===== config.mk =====
export PLATFORM = ihp-sg13g2
export DESIGN_NAME = uart_boot_loader
export DESIGN_NICKNAME = d
export VERILOG_FILES = /design/src/rtl/cpu_pkg.sv /design/src/rtl/uart_rx.sv /design/src/rtl/uart_boot_loader.sv
export SDC_FILE = /design/constraint.sdc
export NUM_CORES = 1
export LEC_CHECK = 0
export ABC_AREA = 1
export CAP_MARGIN = 30
export CORE_ASPECT_RATIO = 1.2
export CORE_MARGIN = 24
export CORE_UTILIZATION = 55
export DETAILED_ROUTE_END_ITERATION = 12
export DONT_BUFFER_PORTS = 1
export PLACE_DENSITY = 0.72
export SKIP_LAST_GASP = 1
export SYNTH_ARGS = -nofsm -noshare
export SYNTH_HDL_FRONTEND = slang
export SYNTH_HIERARCHICAL = 1
export SYNTH_SLANG_ARGS = --single-unit

===== constraint.sdc =====
create_clock -name clk -period 1.3 [get_ports clk]
set_input_delay 0.065 -clock clk [delete_from_list [all_inputs] [get_ports clk]]
set_output_delay 0.065 -clock clk [all_outputs]
set_load 0.01 [all_outputs]

===== src/rtl/cpu_pkg.sv =====
// Shared constants for the boot path: RX FSM state encodings and default UART bit timing.
package cpu_pkg;

  typedef enum logic [1:0] {
    RX_IDLE  = 2'd0,
    RX_START = 2'd1,
    RX_DATA  = 2'd2,
    RX_STOP  = 2'd3
  } rx_state_t;

  localparam int DEFAULT_CLKS_PER_BIT = 104;

endpackage


===== src/rtl/uart_rx.sv =====
// 8N1 UART receiver with a 2-flop input synchroniser; one-cycle valid 1 clk after the mid-stop sample.
// No backpressure: each byte is presented once and then lost.
module uart_rx
  import cpu_pkg::*;
#(
  parameter int CLKS_PER_BIT = DEFAULT_CLKS_PER_BIT,
  parameter int WIDTH        = 8
) (
  input  logic             clk,
  input  logic             rstn,
  input  logic             rx,
  output logic [WIDTH-1:0] data,
  output logic             valid,
  output logic             frame_err_pulse
);

  localparam int BW = (CLKS_PER_BIT > 1) ? $clog2(CLKS_PER_BIT) : 1;
  localparam int IW = (WIDTH > 1) ? $clog2(WIDTH) : 1;
  localparam logic [BW-1:0] HALF_BIT = BW'(CLKS_PER_BIT / 2 - 1);
  localparam logic [BW-1:0] FULL_BIT = BW'(CLKS_PER_BIT - 1);
  localparam logic [IW-1:0] LAST_IDX = IW'(WIDTH - 1);

  rx_state_t        state;
  logic [BW-1:0]    bcnt;
  logic [IW-1:0]    idx;
  logic             rx_meta;
  logic             rxs;

  always_ff @(posedge clk) begin
    if (!rstn) begin
      rx_meta <= 1'b1;
      rxs     <= 1'b1;
    end else begin
      rx_meta <= rx;
      rxs     <= rx_meta;
    end
  end

  always_ff @(posedge clk) begin
    if (!rstn) begin
      state           <= RX_IDLE;
      bcnt            <= '0;
      idx             <= '0;
      data            <= '0;
      valid           <= 1'b0;
      frame_err_pulse <= 1'b0;
    end else begin
      valid           <= 1'b0;
      frame_err_pulse <= 1'b0;
      case (state)
        RX_IDLE: begin
          if (!rxs) begin
            bcnt  <= '0;
            state <= RX_START;
          end
        end
        RX_START: begin
          if (bcnt == HALF_BIT) begin
            // A start bit that is high again at mid-bit was a glitch.
            if (!rxs) begin
              bcnt  <= '0;
              idx   <= '0;
              state <= RX_DATA;
            end else begin
              state <= RX_IDLE;
            end
          end else begin
            bcnt <= bcnt + 1'b1;
          end
        end
        RX_DATA: begin
          if (bcnt == FULL_BIT) begin
            data[idx] <= rxs;
            bcnt      <= '0;
            if (idx == LAST_IDX) begin
              state <= RX_STOP;
            end else begin
              idx <= idx + 1'b1;
            end
          end else begin
            bcnt <= bcnt + 1'b1;
          end
        end
        RX_STOP: begin
          if (bcnt == FULL_BIT) begin
            valid           <= rxs;
            frame_err_pulse <= !rxs;
            state           <= RX_IDLE;
          end else begin
            bcnt <= bcnt + 1'b1;
          end
        end
        default: state <= RX_IDLE;
      endcase
    end
  end

endmodule


===== src/rtl/uart_boot_loader.sv =====
// Loads a 2^ADDRESS_WIDTH-byte image from UART into program RAM, then releases the CPU from reset.
// mem_we rises 2 clk after the mid-stop-bit sample; no backpressure, RAM must accept every strobe.
module uart_boot_loader
  import cpu_pkg::*;
#(
  parameter int CLKS_PER_BIT  = DEFAULT_CLKS_PER_BIT,
  parameter int WIDTH         = 8,
  parameter int ADDRESS_WIDTH = 4
) (
  input  logic                     clk,
  input  logic                     rstn,
  input  logic                     rx,
  output logic                     mem_we,
  output logic [ADDRESS_WIDTH-1:0] mem_addr,
  output logic [WIDTH-1:0]         mem_data,
  output logic                     cpu_rstn,
  output logic                     load_done,
  output logic                     frame_err
);

  localparam logic [ADDRESS_WIDTH-1:0] LAST_ADDR = {ADDRESS_WIDTH{1'b1}};

  logic [WIDTH-1:0]         rx_data;
  logic                     rx_valid;
  logic                     rx_frame_err;
  logic [ADDRESS_WIDTH-1:0] count;

  uart_rx #(
    .CLKS_PER_BIT (CLKS_PER_BIT),
    .WIDTH        (WIDTH)
  ) u_rx (
    .clk             (clk),
    .rstn            (rstn),
    .rx              (rx),
    .data            (rx_data),
    .valid           (rx_valid),
    .frame_err_pulse (rx_frame_err)
  );

  always_ff @(posedge clk) begin
    if (!rstn) begin
      mem_we    <= 1'b0;
      mem_addr  <= '0;
      mem_data  <= '0;
      cpu_rstn  <= 1'b0;
      load_done <= 1'b0;
      frame_err <= 1'b0;
      count     <= '0;
    end else begin
      mem_we    <= 1'b0;
      frame_err <= frame_err | rx_frame_err;
      // Release the CPU the cycle after the final location is strobed.
      if (mem_we && mem_addr == LAST_ADDR) begin
        load_done <= 1'b1;
        cpu_rstn  <= 1'b1;
      end
      if (rx_valid && !load_done) begin
        mem_we   <= 1'b1;
        mem_addr <= count;
        mem_data <= rx_data;
        count    <= count + 1'b1;
      end
    end
  end

endmodule


Word level (Yosys, flattened, before mapping)

Index checks and enable logic that the tools add are counted.

Flip-flop bits (word level): 43
Bits of input ports: 3
Word-level logic and storage cells: 67

Add/sub/neg operators: 3
$lt $le $gt $ge: 2
Equal/unequal tests: 15
Mux-type cells: 21
Bitwise logic cells: 1
Reduce and logical (&&, ||, !) cells: 11

Operators with widths:

| cell                                                                                | number |
|---|---|
| 7-bit 2-to-1 mux                                                                    | 4 |
| 7-bit one-hot mux with 4 select lines                                               | 1 |
| 2-bit 2-to-1 mux                                                                    | 6 |
| 3-bit 2-to-1 mux                                                                    | 4 |
| 5-bit AND reduction                                                                 | 2 |
| 8-bit bitwise mux                                                                   | 1 |
| 2-bit by 1-bit inequality test with 1-bit output, second input constant             | 4 |
| 2-bit inequality test, second input constant                                        | 4 |
| 2-bit one-hot mux with 4 select lines                                               | 1 |
| 7-bit by 1-bit adder with 7-bit output, second input constant                       | 1 |
| 7-bit by 6-bit == test with 1-bit output, second input constant                     | 1 |
| 7-bit == test, second input constant                                                | 1 |
| 3-bit one-hot mux with 2 select lines                                               | 1 |
| 4-bit by 1-bit adder with 4-bit output, second input constant                       | 1 |
| 2-bit == test, second input constant                                                | 2 |
| 4-bit == test, second input constant                                                | 1 |
| 3-bit by 4-bit less-than comparator with 1-bit output, second input constant        | 1 |
| 3-bit by 1-bit adder with 3-bit output, second input constant                       | 1 |
| 1-bit demux with 3-bit select                                                       | 1 |
| 3-bit == test, second input constant                                                | 1 |
| 3-bit by 1-bit greater-or-equal comparator with 1-bit output, second input constant | 1 |
| 1-bit logical AND                                                                   | 3 |
| 3-bit AND reduction                                                                 | 1 |
| 2-bit by 1-bit == test with 1-bit output, second input constant                     | 1 |
| other kinds (6)                                                                     | 8 |

Depth between registers and ports, before layout

Gate-level depths: netlist (run 1).

Depth in word-level cells: 5
Depth in mapped cells: 9
Mapped depth without buffers: 9

By module

Netlist (run 1), hierarchy kept.

Modules (own cells, without submodules):

| module           | instances | cells an instance | area an instance (um^2) |
|---|---|---|---|
| uart_rx          | 1         | 181               | 2507.5 |
| uart_boot_loader | 1         | 84                | 1449.7 |

Worst setup path before layout (run 1)

No wires, ideal clock.

Kind: register -> register
From: register u_rx.bcnt[0]
To: register u_rx.data[0]
Library setup time: 0.119 ns
Data arrival time: 0.828 ns
Data required time: 1.181 ns
Slack: 0.353 ns
Cell stages (with the launch flop): 8
Path through: dfrbpq_1 > nand2_2 > nor2_2 > nand2_2 > nor3_2 > nand3_1 > nand2_1 > nor2_1

Word-level cells in the longest chain between the ends: 2

RTL lines:

| what                            | RTL line      | text |
|---|---|---|
| from (decl)                     | uart_rx.sv:24 | `logic [BW-1:0] bcnt;` |
| from (signal assigned)          | uart_rx.sv:68 | `bcnt <= bcnt + 1'b1;` |
| from (signal assigned)          | uart_rx.sv:81 | `bcnt <= bcnt + 1'b1;` |
| from (signal assigned)          | uart_rx.sv:90 | `bcnt <= bcnt + 1'b1;` |
| 7-bit == test                   | uart_rx.sv:72 | `if (bcnt == FULL_BIT) begin` |
| 2-bit AND reduction (no line)   | n/a           |  |
| to (signal, indexed assignment) | uart_rx.sv:73 | `data[idx] <= rxs;` |
| to (decl)                       | uart_rx.sv:12 | `output logic [WIDTH-1:0] data,` |

Every way passes these cells.
A chain may end at the register's enable or synchronous reset.

Final worst setup path (run 1)

Ends and elaborated chain as after synthesis.

==> results of run 1 <==
[cell families after synthesis]
group / after synthesis
AO/OA/AOI/OAI: 50
buffers and inverters: 37
AND/OR/NAND/NOR: 130
flip-flops: 43
other: 2
XOR/XNOR: 3
[registers in the layout, summed over array words and instances, names as in the netlist]
register,flops
u_rx/rx_meta,1
u_rx/bcnt,7
load_done,1
u_rx/valid,1
mem_we,1
frame_err,1
u_rx/state,2
u_rx/idx,3
u_rx/data,8
mem_data,8
u_rx/frame_err_pulse,1
count,4
u_rx/rxs,1
mem_addr,4
[what timing repair did]
item                                   in CTS  in global routing
setup buffers                               0                  0
hold buffers                                2                  0
setup endpoints to repair                   0                  0
endpoints found under the hold margin      25                  0
[area by class of cell]
class                   instances  area [µm²]
fillers                       337        2272
repair buffers                 13       114.3
inverters                      29       163.3
clock inverters                 5       27.22
clock buffers                   9       130.6
tie cells                      43       312.1
multi-input cells             183        1593
flip-flops and latches         43        2107
[per-stage QoR]
step / worst slack [ns] / utilization [%]
floorplan: 0.3529 / -
global placement: 0.1865 / 62.92
detailed placement: 0.1508 / 62.92
CTS: 0.1280 / 65.76
global route: 0.02148 / 66.19
finish: 0.1328 / 66.19
[metal layers]
metal | vias to the layer above | share of wire [%]
Metal4 | 0 | 3.6
Metal1 | 960 | -
Metal5 | - | 0
Metal2 | 758 | 57
Metal3 | 33 | 39
[cell usage in the layout, fill, tap and decap left out]
master and n:
a21oi_1 34, a21oi_2 1, a22oi_1 1, buf_1 10
buf_2 1, buf_4 9, dfrbpq_1 43, dlygate4sd3_1 2
inv_1 31, inv_2 3, nand2_1 41, nand2_2 4
nand2b_1 4, nand3_1 19, nand3b_1 1, nand4_1 1
nor2_1 33, nor2_2 5, nor2b_1 10, nor3_1 9
nor3_2 3, o21ai_1 14, tiehi 43, xnor2_1 2
xor2_1 1
[report_power, final]
| part | internal, W | switching [W] |
|---|---|---|
| combinational | 0.000181 | 0.000310 |
| sequential | 0.00187 | 0.0000548 |
| clock | 0.000266 | 0.000281 |
| total | 0.00232 | 0.000646 |
[path summary, 6_finish.rpt]
check	slack [ns]	cells past startpoint	end	from
worst min-delay path	0.05	2	u_rx/idx[0]$_SDFFE_PN0P_	rstn
worst max-delay path	0.13	6	u_rx/data[0]$_SDFFE_PN0P_	u_rx/bcnt[0]$_SDFFE_PN0P_
worst max register to register	0.13	6	u_rx/data[0]$_SDFFE_PN0P_	u_rx/bcnt[0]$_SDFFE_PN0P_
worst min register to register	0.27	1	u_rx/rxs$_SDFF_PN1_	u_rx/rx_meta$_SDFF_PN1_
[worst reg2reg max path, delay by kind of cell (launching register included)]
family / cells / stage delay [ns]
DFF: 1 / 0.26
AOI/OAI and AO/OA: 1 / 0.14
and+or+nand+nor: 5 / 0.64
==> reports/results.tsv, run 1 <==
stage	metric	value	unit
critical_path	Setup crit start kind	flip-flop	
grt	gr busiest metal	Metal2	
grt	GR Layer Usage Metal3	6.763	%
grt	GR Overflow Total	0	
pwr	Tot Pwr	0.002961	W
synth	main combinational cell family by area after synthesis	simple AND/OR/NAND/NOR gates	
drt	first-pass iteration count of the detailed router	4	
clock_tree	CTS tree	built	
drt	Iter 0 DRT Violations	104	
clock_tree	clock slew at reported path FFs	0.04	ns
floorplan	Die Height	140.9	µm
floorplan	Initial Utilization	58.90	%
synth	compound-cell area share of the yosys netlist	11.65	%
synth	xor/xnor share of the synthesized area	1.100	%
sta	unrepaired setup endpoints after global routing	no	
synth	Mapped Area	0.003957	mm²
drt	routed length on Metal2	3.385	mm
critical_path	WP data arrival	1.27	ns
synth	top cells by area, synth	dfrbpq_1, a21oi_1, nand2_1	
sta	fin. max-slew vios	0	
sta	Fin Setup TNS	0	ns
placement	Buffers on Ports	0	
clock_tree	Num CTS Buffers	9	
drt	Metal3 WL	2.300	mm
floorplan	full die area	0.01768	mm²
critical_path	CP Max Fanout	8	
layout	Final nets	325	
critical_path	Cell Chain, Critical Path	nand2_2 -> nor2_2 -> nand2_2 -> nor3_2 -> a21oi_1 -> nor2_1	
synth	dominant synthesized flop cell	dfrbpq_1	
floorplan	TAP cells	0	
grt	vias in the first global route	1690	
critical_path	WS Path Type	flip-flop to flip-flop	
sta	worst rel slew slack	88.55	%
sta	measured slew at the worst slew-check pin	0.2872	ns
critical_path	WP data required	1.40	ns
drt	Vias/cell	5.388	
floorplan	row count	23	
synth	syn_area_per_cell	14.93	µm²
synth	mux cell area share after synthesis	0	%
sta	Max Freq	856.7	MHz
layout	area added between synthesis and finish	12.38	%
critical_path	CP top delay family	simple AND/OR/NAND/NOR gates	
sta	Hold WS	0.05302	ns
grt	Metal2 GRT Util	13.39	%
drt	Metal4 wire length	210	µm
synth	cell taking the most area after synthesis	dfrbpq_1	
synth	Commonest cells post-synth	dfrbpq_1, nand2_1, a21oi_1, nor2_1, inv_1	
clock_tree	CTS root buf	buf_4	
grt	initial antenna violation count	0	
run	maximum capacitance violations	0	
synth	cells after synthesis	265	
clock_tree	depth of the CTS H-tree	3	
sta	period utilization	89.79	%
layout	ANT cells	0	
placement	Placer Congestion	0.4830	
drt	Routed WL	5.896	mm
drt	antenna-violating nets left	0	
grt	Metal4 Use GR	0	%
critical_path	CP most frequent cell	nand2_2	
drt	routed via count	1751	
clock_tree	clock insertion delay at the later pin of the skew report	0.22	ns
synth	Synth cell types	24	
run_status	status	finished clean	
drt	routed len/inst	18.14	µm
sta	skew final	0.004099	ns
sta	final hold viol count	0	
sta	Period minus WS final	1.167	ns
grt	Tot GR Track Use	4.836	%
floorplan	die width	125.4	µm
critical_path	Worst path slowest cell	dfrbpq_1	
placement	DPL Wire Length	4.393	mm
clock_tree	CTS Buffer Depth	2	
sta	max-fanout violation count	0	
placement	placed insts	305	
pwr	Max rail drop VDD	0.005604	V
grt	first-pass GRT wire length	9.770	mm
drt	DRC Markers	0	
pwr	power density cells	665.9	mW/mm²
synth	most numerous cell in the Yosys netlist	dfrbpq_1	
critical_path	Critical Path Max Stage Delay	0.26	ns
pwr	cell leakage power	157.7	nW
critical_path	CP Capture Type	flip-flop	
critical_path	Buf/Inv on CP	0	
synth	warning count from the yosys run	4	
layout	Final Instance Area	0.004447	mm²
sta	final setup violation count	0	
clock_tree	# clock sinks	43	
clock_tree	post-CTS sizing	0	
layout	share of cells above drive strength 1	8.000	%
floorplan	placeable core region	0.006719	mm²
grt	pin count of the biggest net entering global routing	26	
synth	post-synth top area share	53.23	%
worst_hold_path	Hold Path Class	primary input to flip-flop	
synth	register area share after synthesis	53.23	%
floorplan	I/O pin cnt	19	
synth	simple-gate share of the synthesized area	27.51	%
layout	final non-filler cell total	325	
placement	Area after DPL	0.004228	mm²
synth	#FFs+latches synth	43	
No activity file was read; power rests on OpenSTA's default activity.
==> run 2: changes to the inputs <==
CTS_BUF_LIST = sg13g2_buf_8 sg13g2_buf_16   (was unset)
==> run 2 against run 1 <==
- sequential share of layout area is 0.89 points lower
- routed wire length is 3.3% higher
- sequential power hardly changed
- cell area is 1.9% higher
- register-to-register slack hardly changed
- first-iteration DRC count is 7.7% higher
- critical endpoint unchanged
==> reports/results.tsv, run 2 (synthesized netlist as in run 1, its figures left out) <==
stage	metric	value	unit
clock_tree	clock insertion delay at the later pin of the skew report	0.17	ns
sta	final hold viol count	0	
placement	Placer Congestion	0.4830	
critical_path	Setup crit start kind	flip-flop	
drt	DRC Markers	0	
sta	final setup violation count	0	
critical_path	CP Max Fanout	8	
pwr	Max rail drop VDD	0.006354	V
sta	Hold WS	0.004706	ns
drt	antenna-violating nets left	0	
critical_path	CP top delay family	simple AND/OR/NAND/NOR gates	
run_status	status	finished clean	
grt	pin count of the biggest net entering global routing	9	
floorplan	die width	125.4	µm
drt	Routed WL	6.092	mm
pwr	Tot Pwr	0.003279	W
sta	Fin Setup TNS	0	ns
floorplan	row count	23	
layout	Final nets	323	
layout	ANT cells	0	
clock_tree	number of setup buffers added after CTS	0	
sta	unrepaired setup endpoints after global routing	no	
critical_path	WP data required	1.35	ns
sta	Period minus WS final	1.182	ns
floorplan	TAP cells	0	
critical_path	Cell Chain, Critical Path	nand2_2 -> nor2_2 -> nand2_2 -> nor3_2 -> a21oi_1 -> nor2_1	
clock_tree	# clock sinks	43	
critical_path	CP Capture Type	flip-flop	
clock_tree	clock slew at reported path FFs	0.03	ns
floorplan	placeable core region	0.006719	mm²
drt	first-pass iteration count of the detailed router	4	
sta	max-fanout violation count	0	
drt	Iter 0 DRT Violations	112	
critical_path	Worst path slowest cell	nor3_2	
critical_path	Buf/Inv on CP	0	
sta	fin. max-slew vios	0	
grt	Metal2 GRT Util	13.95	%
layout	most frequent cells in the layout	dfrbpq_1, tiehi, nand2_1	
critical_path	CP most frequent cell	nand2_2	
run	maximum capacitance violations	0	
clock_tree	CTS tree	built	
floorplan	I/O pin cnt	19	
floorplan	Initial Utilization	58.90	%
sta	PnR worst setup slack	0.1182	ns
sta	worst rel slew slack	88.30	%
floorplan	Die Height	140.9	µm
layout	Largest regs	mem_data: 8 flops, u_rx/data: 8 flops, u_rx/bcnt: 7 flops	
sta	skew final	0.004095	ns
pwr	power density cells	723.5	mW/mm²
sta	period utilization	90.91	%
floorplan	full die area	0.01768	mm²
layout	area added between synthesis and finish	14.53	%
drt	routed via count	1749	
critical_path	WS Path Type	flip-flop to flip-flop	
grt	gr busiest metal	Metal2	
grt	first-pass GRT wire length	10.26	mm
placement	Buffers on Ports	0	
drt	routed len/inst	18.86	µm
clock_tree	post-CTS sizing	0	
placement	worst slack, placed	0.1508	ns
sta	measured slew at the worst slew-check pin	0.2934	ns
grt	initial antenna violation count	0	
drt	Vias/cell	5.415	
placement	DPL Wire Length	4.393	mm
sta	Max Freq	846.2	MHz
grt	GR Overflow Total	0	
critical_path	WP data arrival	1.23	ns
grt	GR Layer Usage Metal3	7.246	%
clock_tree	CTS root buf	buf_8	
layout	share of cells above drive strength 1	8.050	%
pwr	cell leakage power	158.0	nW
clock_tree	CTS Buffer Depth	2	
critical_path	Critical Path Max Stage Delay	0.26	ns
clock_tree	Num CTS Buffers	9	
grt	Metal4 Use GR	0	%
clock_tree	depth of the CTS H-tree	3	
worst_hold_path	Hold Path Class	primary input to flip-flop	
grt	vias in the first global route	1721	
grt	Tot GR Track Use	5.094	%
[run 2: changes by cell type in the layout (fill, tap and decap cells not counted), sizes merged]
| cell | change |
|---|---|
| buf | -4 |
| dlygate4sd3 | +2 |
[run 2: per-stage QoR]
step | area [µm²] | instances | util, %
3_3_place_gp | 4228 | 305 | 62.92
3_5_place_dp | 4228 | 305 | 62.92
6_report | 4532 | 323 | 67.46
2_1_floorplan | 4255 | 306 | -
4_1_cts | 4532 | 323 | 67.46
5_1_grt | 4532 | 323 | 67.46
[run 2: layer usage]
| metal | vias to the layer above | routed length (µm) |
|---|---|---|
| Metal1 | 958 | - |
| Metal2 | 763 | 3605 |
| Metal3 | 28 | 2380 |
| Metal4 | 0 | 105 |
| Metal5 | - | 0 |
[run 2: power by group]
group | switching [W] | internal (W)
registers | 0.0000550 | 0.00187
clock network | 0.000332 | 0.000520
logic | 0.000315 | 0.000183
total | 0.000701 | 0.00258
[run 2: worst paths after layout]
kind | start | to | slack (ns) | cells after the start
setup / recovery | u_rx/bcnt[0]$_SDFFE_PN0P_ | u_rx/data[0]$_SDFFE_PN0P_ | 0.12 | 6
hold / removal | rstn | mem_data[6]$_SDFFE_PN0P_ | 0.005 | 2
setup reg to reg | u_rx/bcnt[0]$_SDFFE_PN0P_ | u_rx/data[0]$_SDFFE_PN0P_ | 0.12 | 6
hold reg to reg | u_rx/rx_meta$_SDFF_PN1_ | u_rx/rxs$_SDFF_PN1_ | 0.26 | 1
[run 2: what timing repair did]
item / in CTS / in global routing
endpoints found under the hold margin: 7 / 0
hold buffers: 4 / 0
setup endpoints to repair: 0 / 0
[run 2: area by class of cell]
| class | count | area (µm²) |
|---|---|---|
| Fill cell | 321 | 2186 |
| Multi-Input combinational cell | 183 | 1593 |
| Timing Repair Buffer | 11 | 117.9 |
| Inverter | 29 | 163.3 |
| Clock buffer | 9 | 212.3 |
| Clock inverter | 5 | 27.22 |
| Tie cell | 43 | 312.1 |
| Sequential cell | 43 | 2107 |
